==> src/rtl/cache_port_arbiter.sv <==
// Two-master round-robin arbiter for the cache's single CPU-side port.
// Optional response watchdog enabled by defining CACHE_ARB_WATCHDOG_EN.
module cache_port_arbiter #(
    parameter int ADDR_W  = 14,
    parameter int DATA_W  = 16,
    parameter int TIMEOUT = 255
) (
    input  logic              clk,
    input  logic              reset_n,
    input  logic [2:0]        m0_cmd,
    input  logic [ADDR_W-1:0] m0_addr,
    input  logic [DATA_W-1:0] m0_wdata,
    output logic [DATA_W-1:0] m0_rdata,
    output logic              m0_resp,
    output logic              m0_err,
    input  logic [2:0]        m1_cmd,
    input  logic [ADDR_W-1:0] m1_addr,
    input  logic [DATA_W-1:0] m1_wdata,
    output logic [DATA_W-1:0] m1_rdata,
    output logic              m1_resp,
    output logic              m1_err,
    output logic [2:0]        c_cmd,
    output logic [ADDR_W-1:0] c_addr,
    output logic [DATA_W-1:0] c_wdata,
    input  logic [DATA_W-1:0] c_rdata,
    input  logic              c_resp
);

    typedef enum logic [1:0] {S_IDLE, S_ISSUE, S_WAIT, S_DONE} state_t;

    localparam logic [2:0] CMD_READ32 = 3'd3;

    state_t      state_q;
    logic        last_q;   // master granted most recently
    logic        owner_q;  // master owning the current transaction
    logic [1:0]  beats_q;  // response beats still outstanding

    logic              req0, req1, gnt1;
    logic [2:0]        win_cmd;
    logic [ADDR_W-1:0] win_addr;
    logic [DATA_W-1:0] win_wdata;

    // On contention the master opposite the last grant wins.
    always_comb begin
        req0      = |m0_cmd;
        req1      = |m1_cmd;
        gnt1      = req1 && (!req0 || !last_q);
        win_cmd   = gnt1 ? m1_cmd   : m0_cmd;
        win_addr  = gnt1 ? m1_addr  : m0_addr;
        win_wdata = gnt1 ? m1_wdata : m0_wdata;
    end

`ifdef CACHE_ARB_WATCHDOG_EN
    localparam int WD_W = $clog2(TIMEOUT + 1);
    logic [WD_W-1:0] wd_q;
`else
    localparam int unused_timeout = TIMEOUT;
    assign m0_err = 1'b0;
    assign m1_err = 1'b0;
`endif

    always_ff @(posedge clk or negedge reset_n) begin
        if (!reset_n) begin
            state_q  <= S_IDLE;
            last_q   <= 1'b1;
            owner_q  <= 1'b0;
            beats_q  <= '0;
            c_cmd    <= '0;
            c_addr   <= '0;
            c_wdata  <= '0;
            m0_rdata <= '0;
            m0_resp  <= 1'b0;
            m1_rdata <= '0;
            m1_resp  <= 1'b0;
`ifdef CACHE_ARB_WATCHDOG_EN
            wd_q     <= '0;
            m0_err   <= 1'b0;
            m1_err   <= 1'b0;
`endif
        end else begin
            // NOTE: non-blocking assignments so every register samples pre-edge values.
            m0_resp <= 1'b0;
            m1_resp <= 1'b0;
`ifdef CACHE_ARB_WATCHDOG_EN
            m0_err  <= 1'b0;
            m1_err  <= 1'b0;
`endif
            case (state_q)
                S_IDLE: begin
                    if (req0 || req1) begin
                        owner_q <= gnt1;
                        c_cmd   <= win_cmd;
                        c_addr  <= win_addr;
                        c_wdata <= win_wdata;
                        beats_q <= (win_cmd == CMD_READ32) ? 2'd2 : 2'd1;
                        state_q <= S_ISSUE;
                    end
                end
                S_ISSUE: begin
                    c_cmd   <= '0;
`ifdef CACHE_ARB_WATCHDOG_EN
                    wd_q    <= '0;
`endif
                    state_q <= S_WAIT;
                end
                S_WAIT: begin
                    if (c_resp) begin
                        if (owner_q) begin
                            m1_rdata <= c_rdata;
                            m1_resp  <= 1'b1;
                        end else begin
                            m0_rdata <= c_rdata;
                            m0_resp  <= 1'b1;
                        end
                        beats_q <= beats_q - 2'd1;
`ifdef CACHE_ARB_WATCHDOG_EN
                        wd_q    <= '0;
`endif
                        if (beats_q == 2'd1) begin
                            last_q  <= owner_q;
                            state_q <= S_DONE;
                        end
                    end
`ifdef CACHE_ARB_WATCHDOG_EN
                    else if (wd_q == WD_W'(TIMEOUT - 1)) begin
                        m0_err  <= !owner_q;
                        m1_err  <= owner_q;
                        last_q  <= owner_q;
                        state_q <= S_DONE;
                    end else begin
                        wd_q <= wd_q + 1'b1;
                    end
`endif
                end
                // Gives the owner a cycle to drop its command before re-arbitration.
                S_DONE: state_q <= S_IDLE;
                default: state_q <= S_IDLE;
            endcase
        end
    end

endmodule

==> config.mk <==
export PLATFORM = ihp-sg13g2
export DESIGN_NAME = cache_port_arbiter
export DESIGN_NICKNAME = d
export VERILOG_FILES = /design/src/rtl/cache_port_arbiter.sv
export SDC_FILE = /design/constraint.sdc
export NUM_CORES = 1
export LEC_CHECK = 0
export BUFFER_PORTS_ARGS = -buffer_cell sg13g2_buf_2
export CAP_MARGIN = 20
export CELL_PAD_IN_SITES_DETAIL_PLACEMENT = 0
export CELL_PAD_IN_SITES_GLOBAL_PLACEMENT = 1
export CORE_MARGIN = 20
export CORE_UTILIZATION = 35
export DETAILED_ROUTE_END_ITERATION = 8
export GPL_ROUTABILITY_DRIVEN = 0
export GPL_TIMING_DRIVEN = 0
export PLACE_DENSITY = 0.81
export SETUP_SLACK_MARGIN = 0.2
export SYNTH_ARGS = -nofsm -noshare
export SYNTH_HDL_FRONTEND = slang
export SYNTH_SLANG_ARGS = --single-unit
export TNS_END_PERCENT = 100
==> constraint.sdc <==
create_clock -name clk -period 1.4 [get_ports clk]
set_input_delay 0.28 -clock clk [delete_from_list [all_inputs] [get_ports clk]]
set_output_delay 0.28 -clock clk [all_outputs]
set_load 0.1 [all_outputs]
==> ihp-sg13g2_excerpts/config.mk <==
# From ihp-sg13g2/config.mk (excerpt)
# The design's config.mk overrides what is set with ?=.
export DONT_USE_CELLS += \
sg13g2_lgcp_1 \
sg13g2_sighold \
sg13g2_slgcp_1 \
sg13g2_dfrbp_2
export CORE_MARGIN ?= 17.5
export PLACE_DENSITY ?= 0.65
export MIN_ROUTING_LAYER    ?= Metal2
export MAX_ROUTING_LAYER    ?= Metal5
==> ihp-sg13g2_excerpts/tech.lef <==
# From ihp-sg13g2/lef/sg13g2_tech.lef (excerpt)
LAYER Metal1
  TYPE ROUTING ;
  DIRECTION HORIZONTAL ;
  PITCH 0.42 ;
  WIDTH 0.16 ;
END Metal1
LAYER Metal2
  TYPE ROUTING ;
  DIRECTION VERTICAL ;
  PITCH 0.48 ;
  WIDTH 0.20 ;
END Metal2
LAYER Metal3
  TYPE ROUTING ;
  DIRECTION HORIZONTAL ;
  PITCH 0.42 ;
  WIDTH 0.20 ;
END Metal3
LAYER Metal4
  TYPE ROUTING ;
  DIRECTION VERTICAL ;
  PITCH 0.48 ;
  WIDTH 0.20 ;
END Metal4
LAYER Metal5
  TYPE ROUTING ;
  DIRECTION HORIZONTAL ;
  PITCH 0.42 ;
  WIDTH 0.20 ;
END Metal5
# From ihp-sg13g2/lef/sg13g2_stdcell.lef (excerpt)
SITE CoreSite
  CLASS CORE ;
  SIZE 0.48 BY 3.78 ;
END CoreSite
==> ihp-sg13g2_excerpts/setRC.tcl <==
# From ihp-sg13g2/setRC.tcl (excerpt)
# Resistance in kohm and capacitance in pF, per um of wire. Final timing uses extracted values instead.
set_layer_rc -layer Metal2 -resistance 2.53519E-03 -capacitance 1.69121E-04
set_layer_rc -layer Metal3 -resistance 1.54329E-03 -capacitance 1.82832E-04
set_layer_rc -layer Metal4 -resistance 6.31424E-04 -capacitance 1.66454E-04
set_layer_rc -layer Metal5 -resistance 6.84051E-04 -capacitance 8.57431E-05
set_wire_rc -signal -resistance 2.07259E-03 -capacitance 1.73072E-04
set_wire_rc -clock -resistance 2.48603E-03 -capacitance 1.44812E-04
==> ihp-sg13g2_excerpts/cells.lib <==
/* Excerpt of the cell library that the flow read, with its values unchanged. It holds, for a
   selection of cell families, the type with the most total area after synthesis of the first run.
   Some cells of the worst setup path after synthesis of the first run are included. Some of that
   path's arcs have their delay table, with only the index points near the path's slews and loads.
   Where several tables fit an arc's edges, the slowest sets its delay; tables that set no delay on
   this path are left out. Everything else is left out. */
/* ihp-sg13g2/lib/sg13g2_stdcell_typ_1p20V_25C.lib */
library (sg13g2_stdcell_typ_1p20V_25C) {
  delay_model : table_lookup;
  capacitive_load_unit (1,pf);
  leakage_power_unit : "1pW";
  time_unit : "1ns";
  voltage_unit : "1V";
  nom_temperature : 25;
  nom_voltage : 1.2;
  operating_conditions (sg13g2_stdcell_typ_1p20V_25C) {
    process : 1;
    temperature : 25;
    voltage : 1.2;
  }
  lu_table_template (TIMING_DELAY_7x7ds1) {
    variable_1 : input_net_transition;
    variable_2 : total_output_net_capacitance;
  }
  cell (sg13g2_a21oi_1) {
    area : 9.072;
    cell_leakage_power : 114.477;
    pin (Y) {
      direction : "output";
      function : "!((A1*A2)+B1)";
    }
    pin (A1) {
      direction : "input";
      capacitance : 0.00301392;
    }
    pin (A2) {
      direction : "input";
      capacitance : 0.00304949;
    }
    pin (B1) {
      direction : "input";
      capacitance : 0.00287829;
    }
  }
  cell (sg13g2_buf_4) {
    area : 14.5152;
    pin (X) {
      direction : "output";
      function : "A";
      timing () {
        related_pin : "A";
        timing_sense : positive_unate;
        timing_type : combinational;
        cell_fall (TIMING_DELAY_7x7ds1) {
          index_1 ("0.0186, 0.0966, 0.174");
          index_2 ("0.001, 0.0936");
          values ( \
            "0.0624446, 0.126646", \
            "0.0998451, 0.165055", \
            "0.124525, 0.191821" \
          );
        }
      }
    }
    pin (A) {
      direction : "input";
      capacitance : 0.00370215;
    }
  }
  cell (sg13g2_buf_8) {
    area : 23.5872;
    cell_leakage_power : 692.69;
    pin (X) {
      direction : "output";
      function : "A";
    }
    pin (A) {
      direction : "input";
      capacitance : 0.00856578;
    }
  }
  cell (sg13g2_dfrbpq_1) {
    area : 48.9888;
    cell_leakage_power : 510.516;
    pin (Q) {
      direction : "output";
      function : "IQ";
    }
    pin (CLK) {
      direction : "input";
      capacitance : 0.00276968;
    }
    pin (D) {
      direction : "input";
      capacitance : 0.00141962;
    }
    pin (RESET_B) {
      direction : "input";
      capacitance : 0.00508666;
    }
    ff (IQ,IQN) {
      clear : "RESET_B'";
      clocked_on : "CLK";
      next_state : "D";
    }
  }
  cell (sg13g2_mux2_1) {
    area : 18.144;
    cell_leakage_power : 246.339;
    pin (X) {
      direction : "output";
      function : "(!S*A0)+(S*A1)";
      timing () {
        related_pin : "A1";
        timing_sense : positive_unate;
        timing_type : combinational;
        cell_fall (TIMING_DELAY_7x7ds1) {
          index_1 ("0.0186, 0.0966");
          index_2 ("0.001, 0.0234, 0.039");
          values ( \
            "0.0969935, 0.171768, 0.209285", \
            "0.128675, 0.204437, 0.242149" \
          );
        }
      }
      timing () {
        related_pin : "S";
        timing_sense : positive_unate;
        timing_type : combinational;
        when : "(!A0 * A1)";
        cell_fall (TIMING_DELAY_7x7ds1) {
          index_1 ("0.0186, 0.0966, 0.174");
          index_2 ("0.001, 0.0234");
          values ( \
            "0.108231, 0.174103", \
            "0.13872, 0.20482", \
            "0.160688, 0.228133" \
          );
        }
      }
    }
    pin (A0) {
      direction : "input";
      capacitance : 0.00278055;
    }
    pin (A1) {
      direction : "input";
      capacitance : 0.00288461;
    }
    pin (S) {
      direction : "input";
      capacitance : 0.00505031;
    }
  }
  cell (sg13g2_nand2_2) {
    area : 10.8864;
    pin (Y) {
      direction : "output";
      function : "!(A*B)";
      timing () {
        related_pin : "B";
        timing_sense : negative_unate;
        timing_type : combinational;
        cell_fall (TIMING_DELAY_7x7ds1) {
          index_1 ("0.0186, 0.0966, 0.174");
          index_2 ("0.001, 0.0468, 0.078");
          values ( \
            "0.0335398, 0.133185, 0.199677", \
            "0.0573555, 0.170153, 0.237361", \
            "0.0707263, 0.201703, 0.271956" \
          );
        }
      }
    }
    pin (A) {
      direction : "input";
      capacitance : 0.00559162;
    }
    pin (B) {
      direction : "input";
      capacitance : 0.00571313;
    }
  }
  cell (sg13g2_nor2_1) {
    area : 7.2576;
    cell_leakage_power : 82.9235;
    pin (Y) {
      direction : "output";
      function : "!(A+B)";
    }
    pin (A) {
      direction : "input";
      capacitance : 0.00304068;
    }
    pin (B) {
      direction : "input";
      capacitance : 0.00291906;
    }
  }
  cell (sg13g2_nor3_2) {
    area : 16.3296;
    pin (Y) {
      direction : "output";
      function : "!(A+B+C)";
      timing () {
        related_pin : "A";
        timing_sense : negative_unate;
        timing_type : combinational;
        cell_rise (TIMING_DELAY_7x7ds1) {
          index_1 ("0.0186, 0.0966");
          index_2 ("0.001, 0.0468");
          values ( \
            "0.0698204, 0.274513", \
            "0.0948904, 0.301871" \
          );
        }
      }
    }
    pin (A) {
      direction : "input";
      capacitance : 0.00575969;
    }
    pin (B) {
      direction : "input";
      capacitance : 0.0057518;
    }
    pin (C) {
      direction : "input";
      capacitance : 0.00557185;
    }
  }
  cell (sg13g2_or2_1) {
    area : 9.072;
    pin (X) {
      direction : "output";
      function : "(A+B)";
      timing () {
        related_pin : "B";
        timing_sense : positive_unate;
        timing_type : combinational;
        cell_rise (TIMING_DELAY_7x7ds1) {
          index_1 ("0.0966, 0.174, 0.3294");
          index_2 ("0.001, 0.0234");
          values ( \
            "0.0863646, 0.152687", \
            "0.107793, 0.174958", \
            "0.137422, 0.208057" \
          );
        }
      }
    }
    pin (A) {
      direction : "input";
      capacitance : 0.00246875;
    }
    pin (B) {
      direction : "input";
      capacitance : 0.00229712;
    }
  }
}
Word-level counts from Yosys, hierarchy flattened
Index checks and enable logic that the tools add are counted.
{ "classes": {"bitwise": 1, "addsub": 1, "n_reduce_logical": 17, "eq_ne": 8, "n_mux": 19} }
{ "ops": {"columns": ["operator", "n"], "rows": [
  ["16-bit 2-to-1 mux", 1],
  ["3-bit AND reduction", 5],
  ["14-bit 2-to-1 mux", 1],
  ["2-bit 2-to-1 mux", 6],
  ["2-bit case mux with 4 select lines", 1],
  ["1-bit 2-to-1 mux", 6],
  ["3-bit 2-to-1 mux", 2],
  ["2-bit inequality test, second input constant", 3],
  ["3-bit case mux with 2 select lines", 1],
  ["3-bit OR reduction", 2],
  ["2-bit by 1-bit equality test with 1-bit output, second input constant", 2],
  ["2-bit equality test, second input constant", 2],
  ["2-bit case mux with 2 select lines", 1],
  ["2-bit AND reduction", 2],
  ["2-bit nonzero test", 2],
  ["3-bit by 2-bit equality test with 1-bit output, second input constant", 1],
  ["1-bit zero test", 2],
  ["2-bit zero test", 1],
  ["1-bit logical OR", 2],
  ["2-bit by 1-bit subtractor with 2-bit output, second input constant", 1],
  ["1-bit logical AND", 1],
  ["1-bit NOT", 1]
]} }
{ "word_totals": {"wordCells": 57, "out_inout_bits": 69, "register_bits": 73, "input_bits": 85} }

Logic depth before layout (Yosys ltp)
Gate-level depths: netlist of the first run.
{ "logic_depth": {"depth_word": 9, "depth_mapped": 6, "depth_no_buf": 5} }

Worst setup path after synthesis of the first run
OpenSTA, ideal clock, no wires.
{ "synth_timing": {"kind": "input-to-reg", "startpoint": "input m0_cmd[1]", "endpoint": "register c_addr[0]", "setup_slack_ns": 0.294, "arrival_time_ns": 0.980, "setup_time_ns": 0.126, "cell_stages": 6, "n_path_buf": 1, "required_time_ns": 1.274, "path_cell_list": "nor3_2 or2_1 nand2_2 buf_4 mux2_1 mux2_1"} }
{ "synth_between": {"elab_chain_cells": 5, "elab_cells_between_ends": 7, "classes_between": "1 x mux; 6 x reduce/logical"} }
{ "synth_rtl": {"columns": ["item", "line_no", "source"], "rows": [
  ["start, declared", "10", "input logic [2:0] m0_cmd,"],
  ["3-bit OR reduction (*)", "45", "req0 = |m0_cmd;"],
  ["1-bit zero test", "47", "gnt1 = req1 && (!req0 || !last_q);"],
  ["1-bit logical OR", "47", null],
  ["1-bit logical AND", "47", null],
  ["14-bit 2-to-1 mux", "49", "win_addr = gnt1 ? m1_addr : m0_addr;"],
  ["end signal, assigned", "93", "c_addr <= win_addr;"],
  ["end, declared", "23", "output logic [ADDR_W-1:0] c_addr,"]
]} }
Mark *: on every way between the ends. The rest lies on a longest branch, timed or not.
A chain may end at the register's enable or synchronous reset.

Worst setup path in the final report of the first run
{ "layout_timing": {"startpoint": "register state_q[1]", "endpoint": "register m1_rdata[14]"} }
{ "layout_between": {"elab_chain_cells": 2} }
{ "layout_rtl": {"columns": ["item", "line_no", "source"], "rows": [
  ["start, declared", "33", "state_t state_q;"],
  ["start signal, assigned", "64", "state_q <= S_IDLE;"],
  ["start signal, assigned", "96", "state_q <= S_ISSUE;"],
  ["start signal, assigned", "104", "state_q <= S_WAIT;"],
  ["2-bit equality test", "88", "case (state_q)"],
  ["3-bit AND reduction (no line)", null, null],
  ["end signal, assigned", "109", "m1_rdata <= c_rdata;"],
  ["end, declared", "19", "output logic [DATA_W-1:0] m1_rdata,"]
]} }
Every way passes these cells.

The excerpt's cells in the synthesized netlist of the first run
{ "synth_cell_usage": {"columns": ["cell_type", "n", "area_um2"], "rows": [
  ["dfrbpq_1", 73, 3576.2],
  ["mux2_1", 92, 1669.2],
  ["nor2_1", 7, 50.8],
  ["buf_8", 2, 47.2],
  ["a21oi_1", 5, 45.4],
  ["or2_1", 5, 45.4],
  ["buf_4", 3, 43.5],
  ["nor3_2", 1, 16.3],
  ["nand2_2", 1, 10.9],
  ["types not in the excerpt (16)", 39, 368.2],
  ["all cells", 228, 5873.1]
]} }

Slew, load and delay along the worst setup path after synthesis of the first run
OpenSTA, ideal clock, no wires.
{ "synth_path_start": {"kind": "input-to-reg", "input_arrival_ns": 0.2800} }
{ "synth_path_arcs": {"columns": ["cell_type", "arc", "edges", "input_transition_ns", "fanout", "output_load_pF", "cell_delay_ns"], "rows": [
  ["nor3_2", "A -> Y", "fall -> rise", 0.0000, 4, 0.0114, 0.1102],
  ["or2_1", "B -> X", "rise -> rise", 0.1058, 3, 0.0122, 0.1223],
  ["nand2_2", "B -> Y", "rise -> fall", 0.0612, 6, 0.0256, 0.1040],
  ["buf_4", "A -> X", "fall -> fall", 0.0895, 10, 0.0500, 0.1309],
  ["mux2_1", "S -> X", "fall -> fall", 0.0536, 1, 0.0028, 0.1273],
  ["mux2_1", "A1 -> X", "fall -> fall", 0.0343, 1, 0.0014, 0.1048]
]} }
{ "synth_path_end": {"arrival_time_ns": 0.9796, "required_time_ns": 1.2740, "setup_slack_ns": 0.2944} }

==> out/metrics.csv, run 1 <==
metric,value,unit
cp.arrival,1.32,ns
initialDrtViolationCount,88,
timing_worst_setup_path_type,reg -> reg,
timing.final.crit_period,1.11,ns
nWellTaps,0,
syn-cell-area,5870,um2
seq_area_frac_synth,60.9,%
design_power_total,11900,uW
flow.area_growth_from_synthesis,35.2,%
power.static_leakage,0.572,uW
vias,2359,
timing.final.setup_violations,0,
grt_pass1_vias,2735,
power-per-cell-area,1500,nW/um2
totalNegativeSetupSlack,0,ns
pin_count_of_the_biggest_net_entering_global_routing,17,
portBuffers,151,
timing.final.crit_share,79.6,%
global_route.usage.total,6.59,%
ff_latch_area,3580,um2
vdd_ir_drop_max,15.6,mV
clock_tree_from_tritoncts,built,
fillerInstances,902,
overflow,0,
wire_length_on_metal2,6350,um
dpl.cell_count,400,
skew,0.00290,ns
diodes,0,
multiInputGateArea,2140,um2
die-height,170,um
clock_sinks,73,
clk_pin_slew_worst_paths,0.03,ns
global_route.usage.metal3,12.0,%
drt_pre_antenna_iters,4,
grt_first_pass_wirelength,20400,um
top_level_ports,154,
worstPathMaxFanout,8,
fp-row-count,33,
seq_cells_post_synth,73,
pre_cts_ws,-0.177,ns
max_fanout_violation_count,1,
drv_cap,0,
grt_setup_unrepaired,no,
max_freq,0.898,GHz
clk_root_buffer_cell,sg13g2_buf_4,
hold_viol,0,
groute.layer.metal4.usage,0,%
remaining_drc_errors,0,
groute.layer.metal2.usage,14.6,%
numCtsBuffers,17,
average_instance_area_after_synthesis,25.8,um2
detail-route-antenna-nets,0,
failed_checks,fanout limit,
outcome,finished with violations,
synthCells,228,
routed-wl-metal3,7160,um
place_hpwl,11100,um
max_slew_vio_count,0,
finalNonFillerCells,434,
grt.busiest_layer,Metal2,
worst_slew_margin_rel,90.6,%
clk-insertion-delay-late,0.33,ns
htree_num_levels,4,
timing.critical_path.to_type,register,
wirelength,13600,um
route.detailed.vias_per_inst,5.44,
postLayoutCoreUtil,49.3,%
cts.path.max_buffers,2,
antenna_violations_before_repair,0,
cp.required,1.61,ns
initial_core_util,36.5,%
slew_of_the_pin_with_the_lowest_slew_margin,0.236,ns
synth_cell_types,25,
fin_ws,0.286,ns
die_area,28700,um2
yosysWarnings,1,
core,16100,um2
worst_hold_path_type,in -> reg,
fin_nets,514,
die_width,170,um
worst_setup_path_start_kind,register,
metal4WireLength,135,um
routed_wire_length_per_instance,31.4,um
drive_above_1_share,44.2,%
==> final cells by class <==
cell class / count / area share, %
buffer: 10 / 1.67
multi-input combinational: 140 / 27.0
sequential: 73 / 45.1
clock inverter: 7 / 0.480
inverter: 4 / 0.274
tie: 2 / 0.183
clock buffer: 17 / 4.94
timing repair buffer: 181 / 20.4
==> cell usage after synthesis (all sizes together) <==
cell type	count	area, um2
a21o	2	25.4
a21oi	5	45.4
a221oi	3	43.5
a22oi	3	32.5
and2	2	18.1
buf	10	132
dfrbpq	73	3580
inv	4	21.8
mux2	92	1670
nand2	7	54.4
nand3b	1	12.7
nor2	9	72.6
nor2b	2	18.1
nor3	2	25.4
o21ai	5	45.4
or2	5	45.4
or3	1	12.7
tielo	1	7.26
xor2	1	14.5
==> cells by family after synthesis <==
kind of cell,count (synthesis),synth area share [%]
mux,92,28.4
buf+inv,14,2.63
other cells,1,0.124
compound gates,18,3.27
simple gates,29,4.42
xor+xnor,1,0.247
flops,73,60.9
==> metrics by stage <==
stage | cell area (um2) | hold WS, ns
floorplan | 5880 | 0.282
global placement | 7250 | 0.278
detailed placement | 7400 | 0.284
CTS | 7880 | 0.130
global route | 7940 | 0.117
finish | 7940 | 0.152
==> power by group <==
part           switching [uW]  internal [uW]  total, uW
Combinational            4170           1720       5890
Clock                     561            874       1440
Sequential                348           4250       4600
Total                    5080           6850      11900
==> cell usage in the layout (no fill, tap or decap), drive strengths merged <==
| cell | synthesis | layout |
|---|---|---|
| a21o | 2 | 2 |
| a21oi | 5 | 5 |
| a221oi | 3 | 3 |
| a22oi | 3 | 3 |
| and2 | 2 | 2 |
| buf | 10 | 208 |
| dfrbpq | 73 | 73 |
| inv | 4 | 11 |
| mux2 | 92 | 92 |
| nand2 | 7 | 7 |
| nand3b | 1 | 1 |
| nor2 | 9 | 9 |
| nor2b | 2 | 2 |
| nor3 | 2 | 2 |
| o21ai | 5 | 5 |
| or2 | 5 | 5 |
| or3 | 1 | 1 |
| tielo | 1 | 2 |
| xor2 | 1 | 1 |
==> worst paths after layout <==
kind | from | end | slack, ns | cells after the start
max | state_q[1] | m1_rdata[14] | 0.29 | 5
min | c_rdata[1] | m1_rdata[1] | 0.15 | 2
max reg2reg | state_q[1] | m1_rdata[14] | 0.29 | 5
min reg2reg | c_cmd[0] | c_cmd[0] | 0.29 | 2
max in group asynchronous | reset_n | m1_resp | 0.42 | 5
min in group asynchronous | reset_n | c_wdata[12] | 0.54 | 3
==> critical path: stages (launching register included) <==
cell and delay, ns:
sg13g2_dfrbpq_1 0.24, sg13g2_nand3b_1 0.19, sg13g2_nor2_2 0.13, sg13g2_buf_8 0.10, sg13g2_buf_2 0.15, sg13g2_mux2_1 0.19
==> routing by layer <==
metal | share of wire (%) | vias up
Metal1 | - | 1283
Metal2 | 47 | 1062
Metal3 | 52 | 14
Metal4 | 0.99 | 0
Metal5 | 0 | -
==> what timing repair did <==
action | CTS | global route
endpoints found under the setup margin | 46 | 39
resized for setup | 11 | 4
pin swaps | 3 | 2
cloned | 0 | 0
setup buffers | 3 | 7
hold buffers | 0 | 0
==> sequential cells by signal, summed over array words and instances (netlist names) <==
name,cells
m1_resp,1
owner_q,1
c_addr,14
m0_resp,1
state_q,2
c_cmd,3
beats_q,2
c_wdata,16
m1_rdata,16
m0_rdata,16
last_q,1
No activity file was read; power rests on OpenSTA's default activity.
==> run 2: changes to the inputs <==
--- a/config.mk
+++ b/config.mk
@@ -14,7 +14,7 @@
 export DETAILED_ROUTE_END_ITERATION = 8
 export GPL_ROUTABILITY_DRIVEN = 0
 export GPL_TIMING_DRIVEN = 0
-export PLACE_DENSITY = 0.81
+export PLACE_DENSITY = 0.84
 export SETUP_SLACK_MARGIN = 0.2
 export SYNTH_ARGS = -nofsm -noshare
 export SYNTH_HDL_FRONTEND = slang
==> constraint.sdc (replaced) <==
create_clock -name clk -period 1 [get_ports clk]
set_input_delay 0.2 -clock clk [delete_from_list [all_inputs] [get_ports clk]]
set_output_delay 0.2 -clock clk [all_outputs]
set_load 0.1 [all_outputs]
==> out/metrics.csv, run 2 (synthesis gave the netlist of run 1 again) <==
metric,value,unit
outcome,finished with violations,
failed_checks,"fanout limit, setup timing",
place_hpwl,11300,um
drive_above_1_share,53.7,%
fin_nets,605,
global_route.usage.total,8.64,%
routed-wl-metal3,8650,um
portBuffers,151,
remaining_drc_errors,0,
fillerInstances,558,
clk-insertion-delay-late,0.34,ns
wire_length_on_metal2,10800,um
worst_setup_path_start_kind,register,
power-per-cell-area,2050,nW/um2
critical_path_s_most_frequent_cell,sg13g2_a221oi_1,
critical-path-max-stage-delay,0.19,ns
die_area,28700,um2
max_fanout_violation_count,1,
numCtsBuffers,17,
clk_pin_slew_worst_paths,0.04,ns
post_route_standard_cell_area_excluding_fillers,11800,um2
timing.final.setup_violations,25,
hold_viol,0,
drt_pre_antenna_iters,4,
clock_tree_from_tritoncts,built,
skew,0.00703,ns
crit_family,compound AO/OA/AOI/OAI gates,
clock_sinks,73,
timing.final.crit_share,106,%
detail-route-antenna-nets,0,
layout.cells.most_common_list,"sg13g2_buf_1 (102), sg13g2_mux2_1 (92), sg13g2_buf_2 (91)",
antenna_violations_before_repair,0,
worstPathMaxFanout,5,
grt_setup_unrepaired,yes,
worst_slew_margin_rel,88.5,%
post_dp_cell_area,7410,um2
largest_registers,"c_wdata: 16 flops, m0_rdata: 16 flops, m1_rdata: 16 flops",
timing.critical_path.to_type,register,
cell_by_cell_listing_of_the_critical_path,"buf_1, buf_8, nor2b_1, a221oi_1, a221oi_1, a221oi_1, a21oi_1",
critical_path.slowest_cell,sg13g2_dfrbpq_2,
vdd_ir_drop_max,12.0,mV
vias,2978,
metal4WireLength,600,um
max_freq,0.945,GHz
slew_of_the_pin_with_the_lowest_slew_margin,0.288,ns
max_slew_vio_count,0,
nWellTaps,0,
cp.required,1.20,ns
routed_wire_length_per_instance,37.6,um
pre_cts_ws,-0.509,ns
worst_hold_path_type,in -> reg,
cp.arrival,1.26,ns
route.detailed.vias_per_inst,5.59,
design_power_total,24200,uW
final_common_cell,sg13g2_buf_1,
initialDrtViolationCount,160,
diodes,0,
core,16100,um2
power.static_leakage,0.456,uW
die-height,170,um
top_level_ports,154,
grt_first_pass_wirelength,25900,um
clk_root_buffer_cell,sg13g2_buf_4,
timing.final.crit_period,1.06,ns
htree_num_levels,4,
flow.area_growth_from_synthesis,101,%
die_width,170,um
initial_core_util,36.5,%
totalNegativeSetupSlack,-0.449,ns
timing.critical_path.buf_inv,2,
fin_ws,-0.0584,ns
pin_count_of_the_biggest_net_entering_global_routing,17,
cts.path.max_buffers,2,
grt_pass1_vias,3083,
overflow,0,
postLayoutCoreUtil,73.3,%
drv_cap,0,
wirelength,20100,um
fp-row-count,33,
timing_worst_setup_path_type,reg -> reg,
-- run 2: cell types whose count changed in the layout (fill, tap and decap cells not counted), moves of 3 or more --
| cell | before | now |
|---|---|---|
| sg13g2_buf_8 | 18 | 39 |
| sg13g2_buf_16 | 0 | 74 |
| sg13g2_nor2_1 | 7 | 4 |
| sg13g2_buf_1 | 22 | 102 |
| sg13g2_buf_2 | 161 | 91 |
| sg13g2_dfrbpq_1 | 72 | 3 |
| sg13g2_buf_4 | 7 | 1 |
| sg13g2_dfrbpq_2 | 1 | 70 |
| sg13g2_nor2_2 | 2 | 5 |
-- run 2: repair_timing --
| action | CTS | global route |
|---|---|---|
| resized for setup | 301 | 42 |
| endpoints found under the setup margin | 139 | 139 |
| setup buffers | 63 | 38 |
| hold buffers | 0 | 0 |
| pin swaps | 7 | 10 |
| gates cloned | 0 | 0 |
-- run 2: final cells by class --
cell class | instances | area [um2] | area share, %
multi-input cells | 140 | 2170 | 18.4
repair buffers | 272 | 5140 | 43.5
plain buffers | 10 | 269 | 2.28
inverters | 4 | 21.8 | 0.185
clock buffers | 25 | 450 | 3.81
tie cells | 2 | 14.5 | 0.123
flip-flops and latches | 73 | 3700 | 31.4
clock inverters | 7 | 38.1 | 0.323
-- run 2: path summary, 6_finish.rpt --
path,start,endpoint,slack [ns],cells after the start
worst max register to register,last_q,beats_q[1],-0.06,7
min in group asynchronous,reset_n,m1_rdata[8],0.23,2
max in group asynchronous,reset_n,m0_rdata[3],0.25,4
worst min register to register,c_cmd[1],c_cmd[1],0.33,2
worst max-delay path,last_q,beats_q[1],-0.06,7
worst min-delay path,c_rdata[15],m0_rdata[15],0.06,2
-- run 2: power breakdown --
part           internal [uW]  switching (uW)
Clock                   1320             908
Sequential              6230            1200
Combinational           7800            6770
-- run 2: through the flow --
step | std cells | hold WS [ns]
4_1_cts | 495 | 0.0501
6_report | 533 | 0.0565
5_1_grt | 533 | 0.0360
3_3_place_gp | 380 | 0.282
3_5_place_dp | 400 | 0.291
2_1_floorplan | 229 | 0.270
-- run 2: routing by layer --
layer   global-route usage, %  vias to the layer above  part of all wire [%]
Metal2                   22.5                     1424                    54
Metal5                      0                        -                     0
Metal1                      -                     1467                     -
Metal4                 0.0320                        0                   3.0
Metal3                   13.2                       87                    43
==> run 3: changes to the inputs <==
--- a/config.mk
+++ b/config.mk
@@ -15,6 +15,7 @@
 export GPL_ROUTABILITY_DRIVEN = 0
 export GPL_TIMING_DRIVEN = 0
 export PLACE_DENSITY = 0.84
+export RECOVER_POWER = 100
 export SETUP_SLACK_MARGIN = 0.2
 export SYNTH_ARGS = -nofsm -noshare
 export SYNTH_HDL_FRONTEND = slang
==> out/metrics.csv, run 3 (synthesis gave the netlist of run 1 again) <==
metric,value,unit
die_area,28700,um2
pre_cts_ws,-0.509,ns
metal4WireLength,497,um
clk_root_buffer_cell,sg13g2_buf_4,
failed_checks,"fanout limit, setup timing",
vdd_ir_drop_max,12.0,mV
top_level_ports,154,
reg2reg_slack,-0.06,ns
layout.cells.most_common_list,"sg13g2_buf_1 (103), sg13g2_mux2_1 (92), sg13g2_buf_2 (90)",
clock_sinks,73,
initialDrtViolationCount,151,
detail-route-antenna-nets,0,
hold_viol,0,
grt_pass1_vias,3083,
die_width,170,um
vias,2996,
place_hpwl,11300,um
dpl.cell_count,400,
cts_hold_buffers,0,
slew_of_the_pin_with_the_lowest_slew_margin,0.289,ns
global_route.usage.total,8.64,%
diodes,0,
worst_setup_path_start_kind,register,
totalNegativeSetupSlack,-0.478,ns
worst_slew_margin_rel,88.5,%
max_fanout_violation_count,1,
remaining_drc_errors,0,
clk-insertion-delay-late,0.34,ns
cp.required,1.20,ns
htree_num_levels,4,
flow.area_growth_from_synthesis,101,%
die-height,170,um
worstPathMaxFanout,5,
nWellTaps,0,
core,16100,um2
power-per-cell-area,2050,nW/um2
finalNonFillerCells,533,
antenna_violations_before_repair,0,
postLayoutCoreUtil,73.3,%
wire_length_on_metal2,10900,um
drv_cap,0,
outcome,finished with violations,
timing.critical_path.to_type,register,
route.detailed.vias_per_inst,5.62,
grt_first_pass_wirelength,25900,um
fp-row-count,33,
timing.final.crit_share,106,%
timing_worst_setup_path_type,reg -> reg,
design_power_total,24200,uW
pin_count_of_the_biggest_net_entering_global_routing,17,
worst_hold_path_type,in -> reg,
cp.arrival,1.26,ns
grt_setup_unrepaired,yes,
wirelength,20100,um
overflow,0,
timing.final.setup_violations,24,
timing.final.crit_period,1.06,ns
max_slew_vio_count,0,
skew,0.00732,ns
routed_wire_length_per_instance,37.7,um
routed-wl-metal3,8650,um
drive_above_1_share,53.5,%
final_common_cell,sg13g2_buf_1,
clock_tree_from_tritoncts,built,
fin_ws,-0.0584,ns
drt_pre_antenna_iters,4,
largest_registers,"c_wdata: 16 flops, m0_rdata: 16 flops, m1_rdata: 16 flops",
max_freq,0.945,GHz
portBuffers,151,
initial_core_util,36.5,%
fin_nets,605,
numCtsBuffers,17,
cts.path.max_buffers,2,
power.static_leakage,0.456,uW
clk_pin_slew_worst_paths,0.04,ns
## run 3: changes by cell type in the layout (fill, tap and decap cells not counted)
cell / change
sg13g2_buf_1: +1
sg13g2_buf_2: -1
## run 3: metal layers
layer / global-route usage (%) / part of all wire (%)
Metal5: 0 / 0.080
Metal4: 0.0320 / 2.5
Metal3: 13.2 / 43
Metal2: 22.5 / 54
## run 3: report_power, final
part | total (uW) | switching, uW | internal, uW
Sequential | 7430 | 1210 | 6230
Clock | 2230 | 908 | 1320
Combinational | 14600 | 6770 | 7800
Total | 24200 | 8890 | 15300
## run 3: cell type report
cell class / instances / area (um2)
timing repair buffer: 272 / 5140
fill: 559 / 4310
sequential: 73 / 3700
multi-input combinational: 140 / 2170
clock buffer: 25 / 450
buffer: 10 / 269
clock inverter: 7 / 38.1
inverter: 4 / 21.8
tie: 2 / 14.5
## run 3: timing repair
item / CTS / global route
gates resized for setup: 301 / 42
setup buffers: 63 / 38
setup endpoints to repair: 139 / 139
pin swaps: 7 / 10
## run 3: through the flow
stage          hold slack, ns  area, um2
4_1_cts                0.0501      11000
6_report               0.0557      11800
2_1_floorplan           0.270       5890
3_3_place_gp            0.282       7260
3_5_place_dp            0.291       7410
5_1_grt                0.0360      11800
## run 3: critical path: stages (launching register included)
cell and delay, ns:
sg13g2_dfrbpq_2 0.19, sg13g2_buf_1 0.09, sg13g2_buf_8 0.08, sg13g2_nor2b_1 0.09, sg13g2_a221oi_1 0.10, sg13g2_a221oi_1 0.17
sg13g2_a221oi_1 0.08, sg13g2_a21oi_1 0.11
## run 3: path summary, 6_finish.rpt
kind,cells after the start,from,end
worst min-delay path,2,c_rdata[15],m0_rdata[15]
min in group asynchronous,2,reset_n,m1_rdata[8]
worst min register to register,2,c_cmd[1],c_cmd[1]
max in group asynchronous,4,reset_n,m0_rdata[3]
worst max register to register,7,last_q,beats_q[1]
worst max-delay path,7,last_q,beats_q[1]
